`src/rtl/pipeline_ctrl.sv`:
```
// rtl/pipeline_ctrl.sv - pipeline stall/flush controller with load-use and multi-cycle MDU interlock.
// Optional stall-cycle performance counter enabled by defining PIPELINE_CTRL_PERF_EN.
module pipeline_ctrl #(
  parameter int unsigned MDU_LAT = 32
) (
  input  logic        clk,
  input  logic        reset,
  input  logic        jmp,
  input  logic        imem_ready,
  input  logic [4:0]  id_rs,
  input  logic [4:0]  id_rt,
  input  logic        id_use_rs,
  input  logic        id_use_rt,
  input  logic        ex_mem_read,
  input  logic [4:0]  ex_rd,
  input  logic        mdu_start,
  output logic        pc_en,
  output logic        if_id_en,
  output logic        if_id_flush,
  output logic        id_ex_flush,
  output logic        mdu_busy,
  output logic [15:0] stall_cycles
);

  typedef enum logic {RUN, MDU_WAIT} state_t;

  // The start cycle is one stall cycle, and the wait ends after cnt reaches 0,
  // so loading MDU_LAT-2 gives MDU_LAT stall cycles in total.
  localparam logic [7:0] CNT_INIT = 8'(MDU_LAT - 2);

  state_t     state;
  logic [7:0] cnt;
  logic       hazard;

  assign hazard = ex_mem_read && (ex_rd != 5'd0) &&
                  ((id_use_rs && (id_rs == ex_rd)) || (id_use_rt && (id_rt == ex_rd)));

  always_ff @(posedge clk or posedge reset) begin
    if (reset) begin
      state <= RUN;
      cnt   <= 8'd0;
    end else begin
      case (state)
        RUN: begin
          if (!hazard && mdu_start) begin
            state <= MDU_WAIT;
            cnt   <= CNT_INIT;
          end
        end
        MDU_WAIT: begin
          if (cnt == 8'd0) begin
            state <= RUN;
          end else begin
            cnt <= cnt - 8'd1;
          end
        end
        default: begin
          state <= RUN;
          cnt   <= 8'd0;
        end
      endcase
    end
  end

  always_comb begin
    pc_en       = 1'b1;
    if_id_en    = 1'b1;
    if_id_flush = 1'b0;
    id_ex_flush = 1'b0;
    mdu_busy    = 1'b0;
    if (reset) begin
      pc_en       = 1'b0;
      if_id_en    = 1'b0;
      if_id_flush = 1'b1;
      id_ex_flush = 1'b1;
    end else if (state == MDU_WAIT) begin
      pc_en       = 1'b0;
      if_id_en    = 1'b0;
      id_ex_flush = 1'b1;
      mdu_busy    = 1'b1;
    end else if (hazard) begin
      pc_en       = 1'b0;
      if_id_en    = 1'b0;
      id_ex_flush = 1'b1;
    end else if (mdu_start) begin
      pc_en    = 1'b0;
      if_id_en = 1'b0;
    end else if (jmp) begin
      if_id_flush = 1'b1;
    end else if (!imem_ready) begin
      pc_en       = 1'b0;
      if_id_flush = 1'b1;
    end
  end

`ifdef PIPELINE_CTRL_PERF_EN
  logic [15:0] stall_cnt;

  always_ff @(posedge clk or posedge reset) begin
    if (reset) begin
      stall_cnt <= 16'h0000;
    end else if (!pc_en && (stall_cnt != 16'hFFFF)) begin
      stall_cnt <= stall_cnt + 16'd1;
    end
  end

  assign stall_cycles = stall_cnt;
`else
  assign stall_cycles = 16'h0000;
`endif

endmodule

```
`config.mk`:
```
export PLATFORM = ihp-sg13g2
export DESIGN_NAME = pipeline_ctrl
export DESIGN_NICKNAME = d
export VERILOG_FILES = /design/src/rtl/pipeline_ctrl.sv
export SDC_FILE = /design/constraint.sdc
export NUM_CORES = 1
export LEC_CHECK = 0
export ABC_CLOCK_PERIOD_IN_PS = 1700
export BUFFER_PORTS_ARGS = -buffer_cell sg13g2_buf_4
export CAP_MARGIN = 20
export CORE_AREA = 24 24 99 102
export DETAILED_ROUTE_END_ITERATION = 8
export DIE_AREA = 0 0 123 126
export GPL_ROUTABILITY_DRIVEN = 1
export PLACE_DENSITY = 0.57
export SYNTH_ARGS = -nofsm -noshare
export SYNTH_HDL_FRONTEND = slang
export SYNTH_SLANG_ARGS = --single-unit
```
`constraint.sdc`:
```
create_clock -name clk -period 1.7 [get_ports clk]
set_input_delay 0.425 -clock clk [delete_from_list [all_inputs] [get_ports clk]]
set_output_delay 0.425 -clock clk [all_outputs]
set_load 0.005 [all_outputs]
```
`ihp-sg13g2_excerpts/config.mk`:
```
# Excerpt of ihp-sg13g2/config.mk
# A value set with ?= is a default, which the design's own settings replace.
export DONT_USE_CELLS += \
sg13g2_lgcp_1 \
sg13g2_sighold \
sg13g2_slgcp_1 \
sg13g2_dfrbp_2
export CORE_MARGIN ?= 17.5
export PLACE_DENSITY ?= 0.65
export MIN_ROUTING_LAYER    ?= Metal2
export MAX_ROUTING_LAYER    ?= Metal5
```
`ihp-sg13g2_excerpts/tech.lef`:
```
# Excerpt of ihp-sg13g2/lef/sg13g2_tech.lef
LAYER Metal1
  TYPE ROUTING ;
  DIRECTION HORIZONTAL ;
  PITCH 0.42 ;
  WIDTH 0.16 ;
END Metal1
LAYER Metal2
  TYPE ROUTING ;
  DIRECTION VERTICAL ;
  PITCH 0.48 ;
  WIDTH 0.20 ;
END Metal2
LAYER Metal3
  TYPE ROUTING ;
  DIRECTION HORIZONTAL ;
  PITCH 0.42 ;
  WIDTH 0.20 ;
END Metal3
LAYER Metal4
  TYPE ROUTING ;
  DIRECTION VERTICAL ;
  PITCH 0.48 ;
  WIDTH 0.20 ;
END Metal4
LAYER Metal5
  TYPE ROUTING ;
  DIRECTION HORIZONTAL ;
  PITCH 0.42 ;
  WIDTH 0.20 ;
END Metal5
# Excerpt of ihp-sg13g2/lef/sg13g2_stdcell.lef
SITE CoreSite
  CLASS CORE ;
  SIZE 0.48 BY 3.78 ;
END CoreSite
```
`ihp-sg13g2_excerpts/setRC.tcl`:
```
# Excerpt of ihp-sg13g2/setRC.tcl
# kohm/um and pF/um, for estimates until the routed wires are extracted.
set_layer_rc -layer Metal2 -resistance 2.53519E-03 -capacitance 1.69121E-04
set_layer_rc -layer Metal3 -resistance 1.54329E-03 -capacitance 1.82832E-04
set_layer_rc -layer Metal4 -resistance 6.31424E-04 -capacitance 1.66454E-04
set_layer_rc -layer Metal5 -resistance 6.84051E-04 -capacitance 8.57431E-05
set_wire_rc -signal -resistance 2.07259E-03 -capacitance 1.73072E-04
set_wire_rc -clock -resistance 2.48603E-03 -capacitance 1.44812E-04
```
`ihp-sg13g2_excerpts/cells.lib`:
```
/* Parts of the Liberty data used for synthesis and timing (excerpt, values as in the source).
   Cells: for some kinds of gate, the type with the most instances after synthesis (run 1). It also
   covers part of the worst setup path after layout (run 1). Some of that path's arcs have their
   delay table, in full. The other tables are samples, cut to their first index points. Everything
   else is left out. */
/* ihp-sg13g2/lib/sg13g2_stdcell_typ_1p20V_25C.lib */
library (sg13g2_stdcell_typ_1p20V_25C) {
  delay_model : table_lookup;
  capacitive_load_unit (1,pf);
  leakage_power_unit : "1pW";
  time_unit : "1ns";
  voltage_unit : "1V";
  input_threshold_pct_fall : 50;
  input_threshold_pct_rise : 50;
  nom_temperature : 25;
  nom_voltage : 1.2;
  output_threshold_pct_fall : 50;
  output_threshold_pct_rise : 50;
  slew_lower_threshold_pct_fall : 20;
  slew_lower_threshold_pct_rise : 20;
  slew_upper_threshold_pct_fall : 80;
  slew_upper_threshold_pct_rise : 80;
  operating_conditions (sg13g2_stdcell_typ_1p20V_25C) {
    process : 1;
    temperature : 25;
    voltage : 1.2;
  }
  lu_table_template (TIMING_DELAY_7x7ds1) {
    variable_1 : input_net_transition;
    variable_2 : total_output_net_capacitance;
  }
  power_lut_template (passive_POWER_7x1ds1) {
    variable_1 : input_transition_time;
  }
  cell (sg13g2_buf_1) {
    area : 7.2576;
    cell_leakage_power : 110.317;
    pin (X) {
      direction : "output";
      function : "A";
    }
    pin (A) {
      direction : "input";
      capacitance : 0.00226339;
    }
  }
  cell (sg13g2_buf_4) {
    area : 14.5152;
    pin (X) {
      direction : "output";
      function : "A";
      timing () {
        related_pin : "A";
        timing_sense : positive_unate;
        timing_type : combinational;
        cell_rise (TIMING_DELAY_7x7ds1) {
          index_1 ("0.0186, 0.0966, 0.174, 0.3294, 0.6408, 1.263, 2.5074");
          index_2 ("0.001, 0.0936, 0.156, 0.2592, 0.432, 0.72, 1.2");
          values ( \
            "0.0708627, 0.146472, 0.190494, 0.262318, 0.382614, 0.582578, 0.915767", \
            "0.112562, 0.189354, 0.233147, 0.305124, 0.425221, 0.625319, 0.958699", \
            "0.142069, 0.221334, 0.264958, 0.336668, 0.456993, 0.657009, 0.989728", \
            "0.186016, 0.270647, 0.313167, 0.384914, 0.504516, 0.704125, 1.03711", \
            "0.250398, 0.343617, 0.387176, 0.458528, 0.576566, 0.774763, 1.10751", \
            "0.343592, 0.452729, 0.497676, 0.567669, 0.685707, 0.882699, 1.21466", \
            "0.476174, 0.609273, 0.659483, 0.731131, 0.84833, 1.04444, 1.3752" \
          );
        }
      }
    }
    pin (A) {
      direction : "input";
      capacitance : 0.00370215;
    }
  }
  cell (sg13g2_dfrbpq_1) {
    area : 48.9888;
    cell_leakage_power : 510.516;
    pin (Q) {
      direction : "output";
      function : "IQ";
    }
    pin (CLK) {
      direction : "input";
      capacitance : 0.00276968;
      internal_power () {
        rise_power (passive_POWER_7x1ds1) {
          index_1 ("0.0186, 0.0966, 0.174");
          values ( \
            "0.0110468, 0.0106605, 0.0106869" \
          );
        }
      }
    }
    pin (D) {
      direction : "input";
      capacitance : 0.00141962;
    }
    pin (RESET_B) {
      direction : "input";
      capacitance : 0.00508666;
    }
    ff (IQ,IQN) {
      clear : "RESET_B'";
      clocked_on : "CLK";
      next_state : "D";
    }
  }
  cell (sg13g2_o21ai_1) {
    area : 9.072;
    cell_leakage_power : 126.64;
    pin (Y) {
      direction : "output";
      function : "!((A1+A2)*B1)";
      timing () {
        related_pin : "A2";
        timing_sense : negative_unate;
        timing_type : combinational;
        cell_rise (TIMING_DELAY_7x7ds1) {
          index_1 ("0.0186, 0.0966, 0.174, 0.3294, 0.6408, 1.263, 2.5074");
          index_2 ("0.001, 0.0234, 0.039, 0.0648, 0.108, 0.18, 0.3");
          values ( \
            "0.0584838, 0.216364, 0.323736, 0.501108, 0.797254, 1.29094, 2.11355", \
            "0.0878974, 0.251992, 0.359716, 0.537206, 0.834034, 1.32767, 2.1505", \
            "0.108542, 0.286795, 0.394957, 0.572486, 0.869307, 1.3633, 2.186", \
            "0.138326, 0.351492, 0.466028, 0.646014, 0.942668, 1.43697, 2.25916", \
            "0.182284, 0.454787, 0.590403, 0.787454, 1.09313, 1.58775, 2.4096", \
            "0.246029, 0.602823, 0.773941, 1.01491, 1.36082, 1.8818, 2.7062", \
            "0.341258, 0.812032, 1.03885, 1.34698, 1.78162, 2.39048, 3.28783" \
          );
        }
      }
    }
    pin (A1) {
      direction : "input";
      capacitance : 0.00337155;
    }
    pin (A2) {
      direction : "input";
      capacitance : 0.0033406;
    }
    pin (B1) {
      direction : "input";
      capacitance : 0.00320963;
    }
  }
  cell (sg13g2_xor2_1) {
    area : 14.5152;
    cell_leakage_power : 184.817;
    pin (X) {
      direction : "output";
      function : "(A^B)";
    }
    pin (A) {
      direction : "input";
      capacitance : 0.00574527;
    }
    pin (B) {
      direction : "input";
      capacitance : 0.00513561;
    }
  }
}
```
### Use of the excerpt's cells after synthesis (run 1)

Instances and area
* buf_1: number 17, area of all instances 123.4 sq um
* o21ai_1: number 15, area of all instances 136.1 sq um
* dfrbpq_1: number 9, area of all instances 440.9 sq um
* xor2_1: number 8, area of all instances 116.1 sq um
* types not in the excerpt (18): number 54, area of all instances 522.5 sq um
* total: number 103, area of all instances 1339.0 sq um

### Slew, load and delay along the final worst setup path (run 1)

Loads are pin plus wire capacitance. Wire resistance can move a delay away from a plain table lookup.

* kind: input to output
* input arrival: 0.4250 ns

Arcs
* buf_4: timing arc A to X, edge in and out fall to fall, wire delay to the input 0.0001 ns, input slew 0.0001 ns, load 0.0160 pF, cell delay 0.0639 ns
* or4_2: timing arc A to X, edge in and out fall to fall, wire delay to the input 0.0001 ns, input slew 0.0260 ns, load 0.0040 pF, cell delay 0.2410 ns
* o21ai_1: timing arc A2 to Y, edge in and out fall to rise, wire delay to the input 0.0000 ns, input slew 0.0535 ns, load 0.0108 pF, cell delay 0.1420 ns
* nor2_2: timing arc B to Y, edge in and out rise to fall, wire delay to the input 0.0001 ns, input slew 0.1395 ns, load 0.0170 pF, cell delay 0.0847 ns
* nor4_1: timing arc D to Y, edge in and out fall to rise, wire delay to the input 0.0002 ns, input slew 0.0585 ns, load 0.0048 pF, cell delay 0.1300 ns
* buf_4: timing arc A to X, edge in and out rise to rise, wire delay to the input 0.0000 ns, input slew 0.1423 ns, load 0.0082 pF, cell delay 0.1360 ns

* arrival: 1.2234 ns
* required time: 1.2750 ns
* path slack: 0.0516 ns

==> flow_summary.json, run 1 <==
{
  "hp-class": "flip-flop to flip-flop",
  "yosys_warnings": 1,
  "drt_iter0_drc": 60,
  "antenna_found_initial": 0,
  "p_per_area_nw_per_um2": 266,
  "cp_slowest_stage_delay_ns": 0.24,
  "fin_skew_ns": 0.00109,
  "synth_mux_area_share_pct": 0,
  "slew_headroom_pct": 92.1,
  "final-hold-violation-count": 0,
  "synth_compound_area_share_pct": 16.3,
  "antenna_cells": 0,
  "io_buffer_count": 27,
  "cts_tree": "done",
  "drc_errors": 0,
  "crit_type": "primary input to output port",
  "fmax_mhz": 607,
  "r2r-start": "state",
  "worst_ir_drop_vdd_mv": 1.28,
  "cts_root_buf": "buf_4",
  "cts_buffer_depth": 2,
  "drive_gt1_share_pct": 25.5,
  "cp_num_buf_inv": 2,
  "cap_violations": 0,
  "critical_path.top_delay_family": "simple AND/OR/NAND/NOR gates",
  "rsz0062_at_grt": "false",
  "final_common_cell": "buf_4",
  "p_leak_nw": 232,
  "crit_chain": "buf_4 -> or4_2 -> o21ai_1 -> nor2_2 -> nor4_1 -> buf_4",
  "r2r-end": "cnt[7]",
  "grtUsageTotal_pct": 2.98,
  "r2r_setup_slack_ns": 0.67,
  "hold_buffers": 0,
  "worst-path-max-fanout": 4,
  "synthDistinctLibCells": 22,
  "rows": 19,
  "final_nets": 161,
  "clk_latency_ns": 0.17,
  "avgSynthCellArea_um2": 13.0,
  "whs_ns": 0.349,
  "clock_sinks": 9,
  "min_period_ns": 1.65,
  "crit_slowest_cell": "or4_2",
  "ant_nets": 0,
  "dieWidth_um": 123,
  "most-common-layout-cells": "30 x buf_4, 16 x tielo, 15 x o21ai_1",
  "dieHeight_um": 126,
  "gp_congestion": 0.587,
  "synth_comb_area_leader": "simple AND/OR/NAND/NOR gates",
  "synth-seq-cells": 9,
  "slew_violations": 0,
  "synth_xor_area_share_pct": 10.8,
  "avgViaCountPerCell": 5.09,
  "critPathMostFrequentCell": "buf_4",
  "synth.top_cell.area_share_pct": 32.9,
  "worstSetupStartpoint": "ex_rd[1]",
  "synthCells": 103,
  "status": "complete, no violations",
  "via_count": 698,
  "io_pins": 44,
  "yosysTopAreaCell": "dfrbpq_1",
  "drt-total-wl_mm": 3.32,
  "cts_setup_buffers": 0,
  "post-dp-hpwl_mm": 2.95,
  "dieArea_um2": 15500,
  "finalSetupTns_ns": 0,
  "min-delay-start": "state",
  "grt_max_degree": 9,
  "area_growth_pct": 35.0,
  "synth.cell_area_um2": 1340,
  "critPathCaptureType": "output port",
  "grt_pass1_vias": 768,
  "crit_arrival_ns": 1.22,
  "synth_area_leaders": "dfrbpq_1 33%, o21ai_1 10%, buf_1 9.2%",
  "endpoint": "if_id_en",
  "crit_cells": 6,
  "wl_per_cell_um": 24.2,
  "utilization_pct": 33.6,
  "ys_seq_area_share_pct": 32.9,
  "first_pass_iters": 4,
  "cts.clk_slew.worst_paths_ns": 0.04,
  "grt_pass1_wl_mm": 5.04,
  "r2r_cells": 5,
  "worstMarginPinSlew_ns": 0.198,
  "startpoint_type": "primary input",
  "cts_buffers": 3,
  "synthSimpleGateAreaFrac_pct": 27.8,
  "htree_levels": 1,
  "coreArea_um2": 5380,
  "drv_fanout": 0,
  "finalSetupViolCount": 0,
  "start_util_pct": 24.9,
  "overflow": 0,
  "finalCritPeriodShare_pct": 97.0,
  "taps": 0,
  "critPathRequiredTime_ns": 1.27
}
==> synth_stat cells (all sizes together) <==
cell type  number
dfrbpq          9
nor3            8
xor2            8
nor4            5
inv             6
nor2b           6
xnor2           2
or2             4
nand2b          1
nor2            5
and2            4
or3             1
a22oi           1
a21oi           5
a21o            2
o21ai          15
buf            17
nand2           1
tielo           1
or4             2
==> flip-flops by register name, indices dropped and copies added, names as in the netlist <==
| signal | flops |
|---|---|
| cnt | 8 |
| state | 1 |
==> power breakdown <==
part,internal (W),total [W],switching [W]
clock network,0.0000664,0.000115,0.0000487
logic,0.0000457,0.0000809,0.0000352
registers,0.000280,0.000285,0.00000517
total,0.000392,0.000482,0.0000891
==> worst min path at each step <==
stage	end	cells after the start
detailed placement	cnt[3]	1
CTS	cnt[3]	1
global route	cnt[1]	1
global placement	cnt[4]	1
finish	cnt[3]	1
floorplan	cnt[0]	2
==> repair_timing <==
action | CTS | global route
gates resized for setup | 0 | 1
setup endpoints to repair | 0 | 2
endpoints found under the hold margin | 0 | 0
==> layout make-up <==
class | count | area [um^2]
tie cells | 16 | 116
clock buffers | 3 | 43.5
clock inverters | 1 | 5.44
flip-flops and latches | 9 | 441
fillers | 363 | 3570
repair buffers | 32 | 430
multi-input cells | 70 | 738
inverters | 6 | 32.7
==> worst register-to-register path: stages (launching register included) <==
cell and delay [ns]:
dfrbpq_1 0.24, nand2b_1 0.13, or4_1 0.25, o21ai_1 0.15, nor3_1 0.06, or2_1 0.10
==> through the flow <==
step	area, um^2	setup WS (ns)	std cells	total power (W)
finish	1810	0.0516	137	0.000482
global route	1810	0.0193	137	0.000504
detailed placement	1750	0.0370	133	0.000367
global placement	1750	0.0483	133	0.000366
CTS	1800	0.0310	137	0.000482
floorplan	1450	0.229	118	0.000330
==> metal layers <==
layer   track usage, %  vias up  wire, um
Metal1               -      393         -
Metal2            6.08      295      1460
Metal3            5.84       10      1840
Metal4               0        0        28
Metal5               0        -         0
==> kinds of logic after synthesis <==
family / count (synthesis)
AO/OA/AOI/OAI: 23
other: 1
XOR/XNOR: 10
AND/OR/NAND/NOR: 37
flip-flops: 9
buffers and inverters: 23
No activity file was read; power rests on OpenSTA's default activity.
==> run 2: changes to the inputs <==
- ABC_AREA: default -> 1
- CORE_AREA: 24 24 99 102 -> 24 24 102 105
- CTS_CLUSTER_DIAMETER: default -> 60
- DIE_AREA: 0 0 123 126 -> 0 0 126 129
==> flow_summary.json, run 2 <==
{
  "htree_levels": 1,
  "holdPathEnd": "cnt[2]",
  "overflow": 0,
  "ant_nets": 0,
  "cts.clk_slew.worst_paths_ns": 0.04,
  "drive_gt1_share_pct": 24.4,
  "reg_top3": "cnt x8, state x1",
  "cts_root_buf": "buf_4",
  "crit_arrival_ns": 1.17,
  "area_growth_pct": 30.9,
  "coreArea_um2": 5880,
  "clk_latency_ns": 0.17,
  "synthCells": 135,
  "drt-total-wl_mm": 3.45,
  "grt_max_degree": 9,
  "grtUsageTotal_pct": 2.99,
  "clock_sinks": 9,
  "r2r_cells": 13,
  "dieHeight_um": 129,
  "ys_seq_area_share_pct": 29.9,
  "io_buffer_count": 27,
  "slew_headroom_pct": 90.0,
  "grt_pass1_wl_mm": 5.20,
  "fin_skew_ns": 0.00116,
  "regMostFlops": "cnt",
  "r2r-end": "cnt[7]",
  "cts_buffer_depth": 2,
  "rows": 20,
  "gp_congestion": 0.516,
  "avgSynthCellArea_um2": 10.9,
  "final-hold-violation-count": 0,
  "crit_slowest_cell": "nor4_1",
  "slew_violations": 0,
  "worstMarginPinSlew_ns": 0.251,
  "min_period_ns": 1.60,
  "avgViaCountPerCell": 4.67,
  "taps": 0,
  "most-common-layout-cells": "42 x nand2_1, 30 x buf_4, 16 x tielo",
  "final_nets": 192,
  "synth.cell_area_um2": 1480,
  "critPathCaptureType": "output port",
  "r2r-start": "cnt[0]",
  "crit_chain": "buf_4 -> nor4_1 -> a21oi_1 -> nand2_1 -> nand3_1 -> nor3_2 -> buf_4",
  "dieArea_um2": 16300,
  "cap_violations": 0,
  "critical_path.top_delay_family": "simple AND/OR/NAND/NOR gates",
  "status": "complete, no violations",
  "fmax_mhz": 625,
  "synth.top_cell.area_share_pct": 29.9,
  "p_leak_nw": 253,
  "finalCritPeriodShare_pct": 94.1,
  "drt_iter0_drc": 14,
  "rsz0062_at_grt": "false",
  "crit_type": "primary input to output port",
  "synthTopCellsByCount": "42 x nand2_1, 17 x buf_1, 14 x nand3_1",
  "post-dp-hpwl_mm": 2.94,
  "use_metal2_pct": 7.29,
  "yosysMostFrequentCell": "nand2_1",
  "worstSetupStartpoint": "ex_rd[1]",
  "hold_path_depth": 2,
  "antenna_found_initial": 0,
  "first_pass_iters": 3,
  "finalSetupViolCount": 0,
  "finalSetupTns_ns": 0,
  "antenna_cells": 0,
  "busiest_layer": "Metal2",
  "cts_tree": "done",
  "yosys_warnings": 1,
  "critPathMostFrequentCell": "buf_4",
  "yosysTopAreaCell": "dfrbpq_1",
  "startpoint_type": "primary input",
  "min-delay-start": "cnt[2]",
  "hp-class": "flip-flop to flip-flop",
  "grtUsagemetal4_pct": 0,
  "grt_pass1_vias": 843,
  "synth_area_leaders": "dfrbpq_1 30%, nand2_1 21%, nand3_1 8.6%",
  "synthDistinctLibCells": 22,
  "drc_errors": 0,
  "r2r_setup_slack_ns": 0.37,
  "worst_ir_drop_vdd_mv": 4.08,
  "largest_register_ffs": 8,
  "wl_per_cell_um": 20.5,
  "utilization_pct": 32.8,
  "cp_num_buf_inv": 2,
  "critPathRequiredTime_ns": 1.27,
  "via_count": 785,
  "drv_fanout": 0,
  "hold_buffers": 0,
  "dieWidth_um": 126,
  "cts_buffers": 3,
  "grtUsagemetal3_pct": 4.97,
  "p_per_area_nw_per_um2": 486,
  "start_util_pct": 25.1,
  "final_common_cell": "nand2_1",
  "synth_ff_type": "dfrbpq_1",
  "worst-path-max-fanout": 4,
  "synth-seq-cells": 9,
  "io_pins": 44,
  "cp_slowest_stage_delay_ns": 0.17
}
## run 2: changes by cell type after synthesis, moves of 3 or more
cell	before	now
nor2b_1	6	2
nand2b_2	0	3
nand2_1	1	42
xor2_1	8	4
inv_1	6	13
and2_1	4	0
nand3_1	0	14
o21ai_1	15	1
nor3_1	8	1
or2_1	4	0
nor2_1	5	8
## run 2: kinds of logic after synthesis
logic type                synth area share (%)
buffers and inverters                     16.1
and+or+nand+nor                           44.4
AOI/OAI and AO/OA                         5.17
xor gates and xnor gates                  3.94
other                                    0.492
DFF                                       29.9
## run 2: where the power goes
part	switching, W	internal [W]	total [W]
logic	0.000184	0.000172	0.000357
registers	0.0000488	0.000415	0.000464
clock network	0.0000515	0.0000665	0.000118
total	0.000285	0.000654	0.000939
## run 2: worst max-delay path by stage
stage / end / slack [ns] / cells after the start
floorplan: pc_en / 0.33 / 5
global placement: pc_en / 0.05 / 7
detailed placement: pc_en / 0.06 / 7
CTS: pc_en / 0.06 / 7
global route: id_ex_flush / 0.002 / 11
finish: pc_en / 0.10 / 7
## run 2: layer usage
layer / up-vias / routed length, um
Metal5: - / 0
Metal3: 0 / 1530
Metal1: 457 / -
Metal4: 0 / 0
Metal2: 328 / 1910
## run 2: metrics by stage
stage                     power (W)  std cells  hold WS (ns)  cell area, um^2  setup WS, ns
after CTS                  0.000945        167         0.315             1920        0.0574
final                      0.000939        168         0.311             1930         0.101
after detailed placement   0.000825        163         0.304             1870        0.0585
after global routing        0.00102        168         0.335             1930       0.00200
after global placement     0.000826        163         0.302             1870        0.0498
after floorplan            0.000718        150         0.283             1580         0.331
## run 2: tightest hold or removal path: cells and delay by family (launching register included)
kind	cells	cell delay, ns
flip-flops	1	0.19
AND/OR/NAND/NOR	2	0.09
## run 2: area by class of cell
cell class,instances,area (um^2)
clock inverters,1,5.44
multi-input cells,91,797
clock buffers,3,43.5
inverters,16,99.8
repair buffers,32,428
flip-flops and latches,9,441
tie cells,16,116
fillers,411,3950
## run 2: repair_timing
item                                    CTS  global route
endpoints found under the setup margin    0             1
setup buffers                             0             1
gates resized for setup                   0             1
==> run 3: changes to the inputs <==
- ABC_CLOCK_PERIOD_IN_PS: 1700 -> 1400
- CELL_PAD_IN_SITES_DETAIL_PLACEMENT: default -> 1
- CELL_PAD_IN_SITES_GLOBAL_PLACEMENT: default -> 2
- CORE_AREA: 24 24 102 105 -> 24 24 106 109
- DIE_AREA: 0 0 126 129 -> 0 0 130 133
- PLACE_DENSITY: 0.57 -> 0.85
- RECOVER_POWER: default -> 50
- clock period: 1.7 -> 1.4 ns (I/O delays scaled with it)
==> flow_summary.json, run 3 (synthesized netlist as in run 2, its figures left out) <==
{
  "io_buffer_count": 27,
  "area_growth_pct": 51.9,
  "worst_ir_drop_vdd_mv": 4.52,
  "clock_sinks": 9,
  "critPathCaptureType": "output port",
  "cts_root_buf": "buf_4",
  "p_leak_nw": 260,
  "ant_nets": 0,
  "grt_max_degree": 9,
  "post-dp-hpwl_mm": 3.42,
  "antenna_found_initial": 0,
  "drive_gt1_share_pct": 31.7,
  "r2r_setup_slack_ns": 0.08,
  "finalCritPeriodShare_pct": 103,
  "metal2_length_mm": 2.69,
  "total_power_w": 0.00125,
  "crit_slowest_cell": "nand3_1",
  "clkPwrFrac_pct": 11.7,
  "rows": 21,
  "slew_headroom_pct": 93.2,
  "final-hold-violation-count": 0,
  "drt_iter0_drc": 21,
  "largest_register_ffs": 8,
  "dp_cells": 169,
  "internal-power_w": 0.000853,
  "drc_errors": 0,
  "p_seq_share_pct": 45.6,
  "worstSetupStartpoint": "id_rt[4]",
  "worst-path-max-fanout": 3,
  "gp_congestion": 0.514,
  "crit_cells": 11,
  "first_pass_iters": 4,
  "coreArea_um2": 6480,
  "status": "complete, but fails checks",
  "grt_pass1_wl_mm": 6.36,
  "cts_buffers": 3,
  "avgViaCountPerCell": 4.77,
  "timing.final.ws_setup_ns": -0.0360,
  "wl_per_cell_um": 23.5,
  "hp-class": "flip-flop to flip-flop",
  "cts_buffer_depth": 2,
  "p_comb_share_pct": 42.7,
  "dieWidth_um": 130,
  "min_period_ns": 1.44,
  "dieArea_um2": 17300,
  "r2r_cells": 13,
  "most-common-layout-cells": "34 x nand2_1, 19 x buf_4, 19 x buf_1",
  "antenna_cells": 0,
  "p_per_area_nw_per_um2": 559,
  "overflow": 0,
  "startpoint_type": "primary input",
  "io_pins": 44,
  "finalSetupViolCount": 4,
  "cap_violations": 0,
  "fin_skew_ns": 0.000939,
  "final_common_cell": "nand2_1",
  "wl_metal4_um": 28,
  "critical_path.top_delay_family": "simple AND/OR/NAND/NOR gates",
  "crit_chain": "buf_4 -> inv_1 -> nand2_1 -> nand2_2 -> nor2_2 -> nand3_1 -> nand2_1 -> nand2_2 -> nand3_1 -> nor3_2 -> buf_4",
  "slew_violations": 0,
  "worstMarginPinSlew_ns": 0.169,
  "critPathRequiredTime_ns": 1.05,
  "cts.clk_slew.worst_paths_ns": 0.04,
  "violations": "setup timing",
  "rsz0062_at_grt": "true",
  "layoutNonFillerInstCount": 183,
  "via_count": 872,
  "switching_share_pct": 31.9,
  "final_nets": 207,
  "drt-total-wl_mm": 4.30,
  "taps": 0,
  "crit_arrival_ns": 1.09,
  "wl_metal3_mm": 1.59,
  "grt_pass1_vias": 943,
  "fmax_mhz": 696,
  "finalSetupTns_ns": -0.0411,
  "regMostFlops": "cnt",
  "dieHeight_um": 133,
  "r2r-start": "cnt[0]",
  "clk_latency_ns": 0.17,
  "start_util_pct": 22.8,
  "reg_top3": "cnt x8, state x1",
  "utilization_pct": 34.6,
  "endpoint": "pc_en",
  "crit_type": "primary input to output port",
  "drv_fanout": 0,
  "cts_tree": "done",
  "cp_slowest_stage_delay_ns": 0.14,
  "grtUsageTotal_pct": 3.25,
  "p_sw_w": 0.000400,
  "cp_num_buf_inv": 3,
  "r2r-end": "cnt[3]",
  "htree_levels": 1,
  "pre_cts_ws_ns": -0.0816
}
[run 3: cell types whose count changed in the layout (fill, tap and decap cells not counted), moves of 2 or more]
cell,delta
buf_1,+14
buf_4,-11
buf_8,+8
nand2_1,-8
nand2_2,+8
inv_1,-3
inv_2,+3
nor2_1,-3
nor2_2,+3
buf_16,+2
[run 3: worst min path at each step]
stage / cells past startpoint / from / to / slack [ns]
after floorplan: 2 / cnt[4] / cnt[4] / 0.28
after global placement: 2 / cnt[4] / cnt[4] / 0.30
after detailed placement: 2 / cnt[6] / cnt[6] / 0.30
after CTS: 2 / cnt[6] / cnt[6] / 0.31
after global routing: 2 / cnt[6] / cnt[6] / 0.33
final: 2 / cnt[6] / cnt[6] / 0.31
[run 3: power by group through the flow]
stage                     Combinational, W  Clock [W]  Sequential [W]
after floorplan                   0.000318          0        0.000555
after detailed placement          0.000457          0        0.000575
after global placement            0.000439          0        0.000567
after global routing              0.000601   0.000157        0.000581
final                             0.000535   0.000147        0.000571
after CTS                         0.000479   0.000147        0.000572
[run 3: worst min-delay path, cell delays in order, from the launching register on]
cell and delay [ns]:
dfrbpq_1 0.19, nand3_1 0.05, nand2_1 0.04
[run 3: timing repair]
action,4_1_cts,5_1_grt
pin swaps,9,9
gates resized for setup,15,15
endpoints found under the hold margin,0,0
cloned,0,0
setup buffers,1,9
hold buffers,0,0
endpoints found under the setup margin,3,12
[run 3: through the flow]
step	hold WS [ns]	instance area [um^2]
CTS	0.314	2080
finish	0.308	2240
detailed placement	0.301	1910
global route	0.329	2240
global placement	0.296	1910
floorplan	0.283	1580
[run 3: cell type report]
cell class | instances | area (um^2)
Tie cell | 16 | 116
Multi-Input combinational cell | 91 | 856
Clock inverter | 1 | 5.44
Inverter | 16 | 105
Fill cell | 505 | 4240
Sequential cell | 9 | 441
Timing Repair Buffer | 47 | 673
Clock buffer | 3 | 43.5
[run 3: metal layers]
layer / vias to the layer above / share of wire [%] / track usage [%]
Metal1: 489 / - / -
Metal2: 377 / 62 / 9.27
Metal3: 6 / 37 / 4.35
Metal4: 0 / 0.65 / 0
Metal5: - / 0 / 0
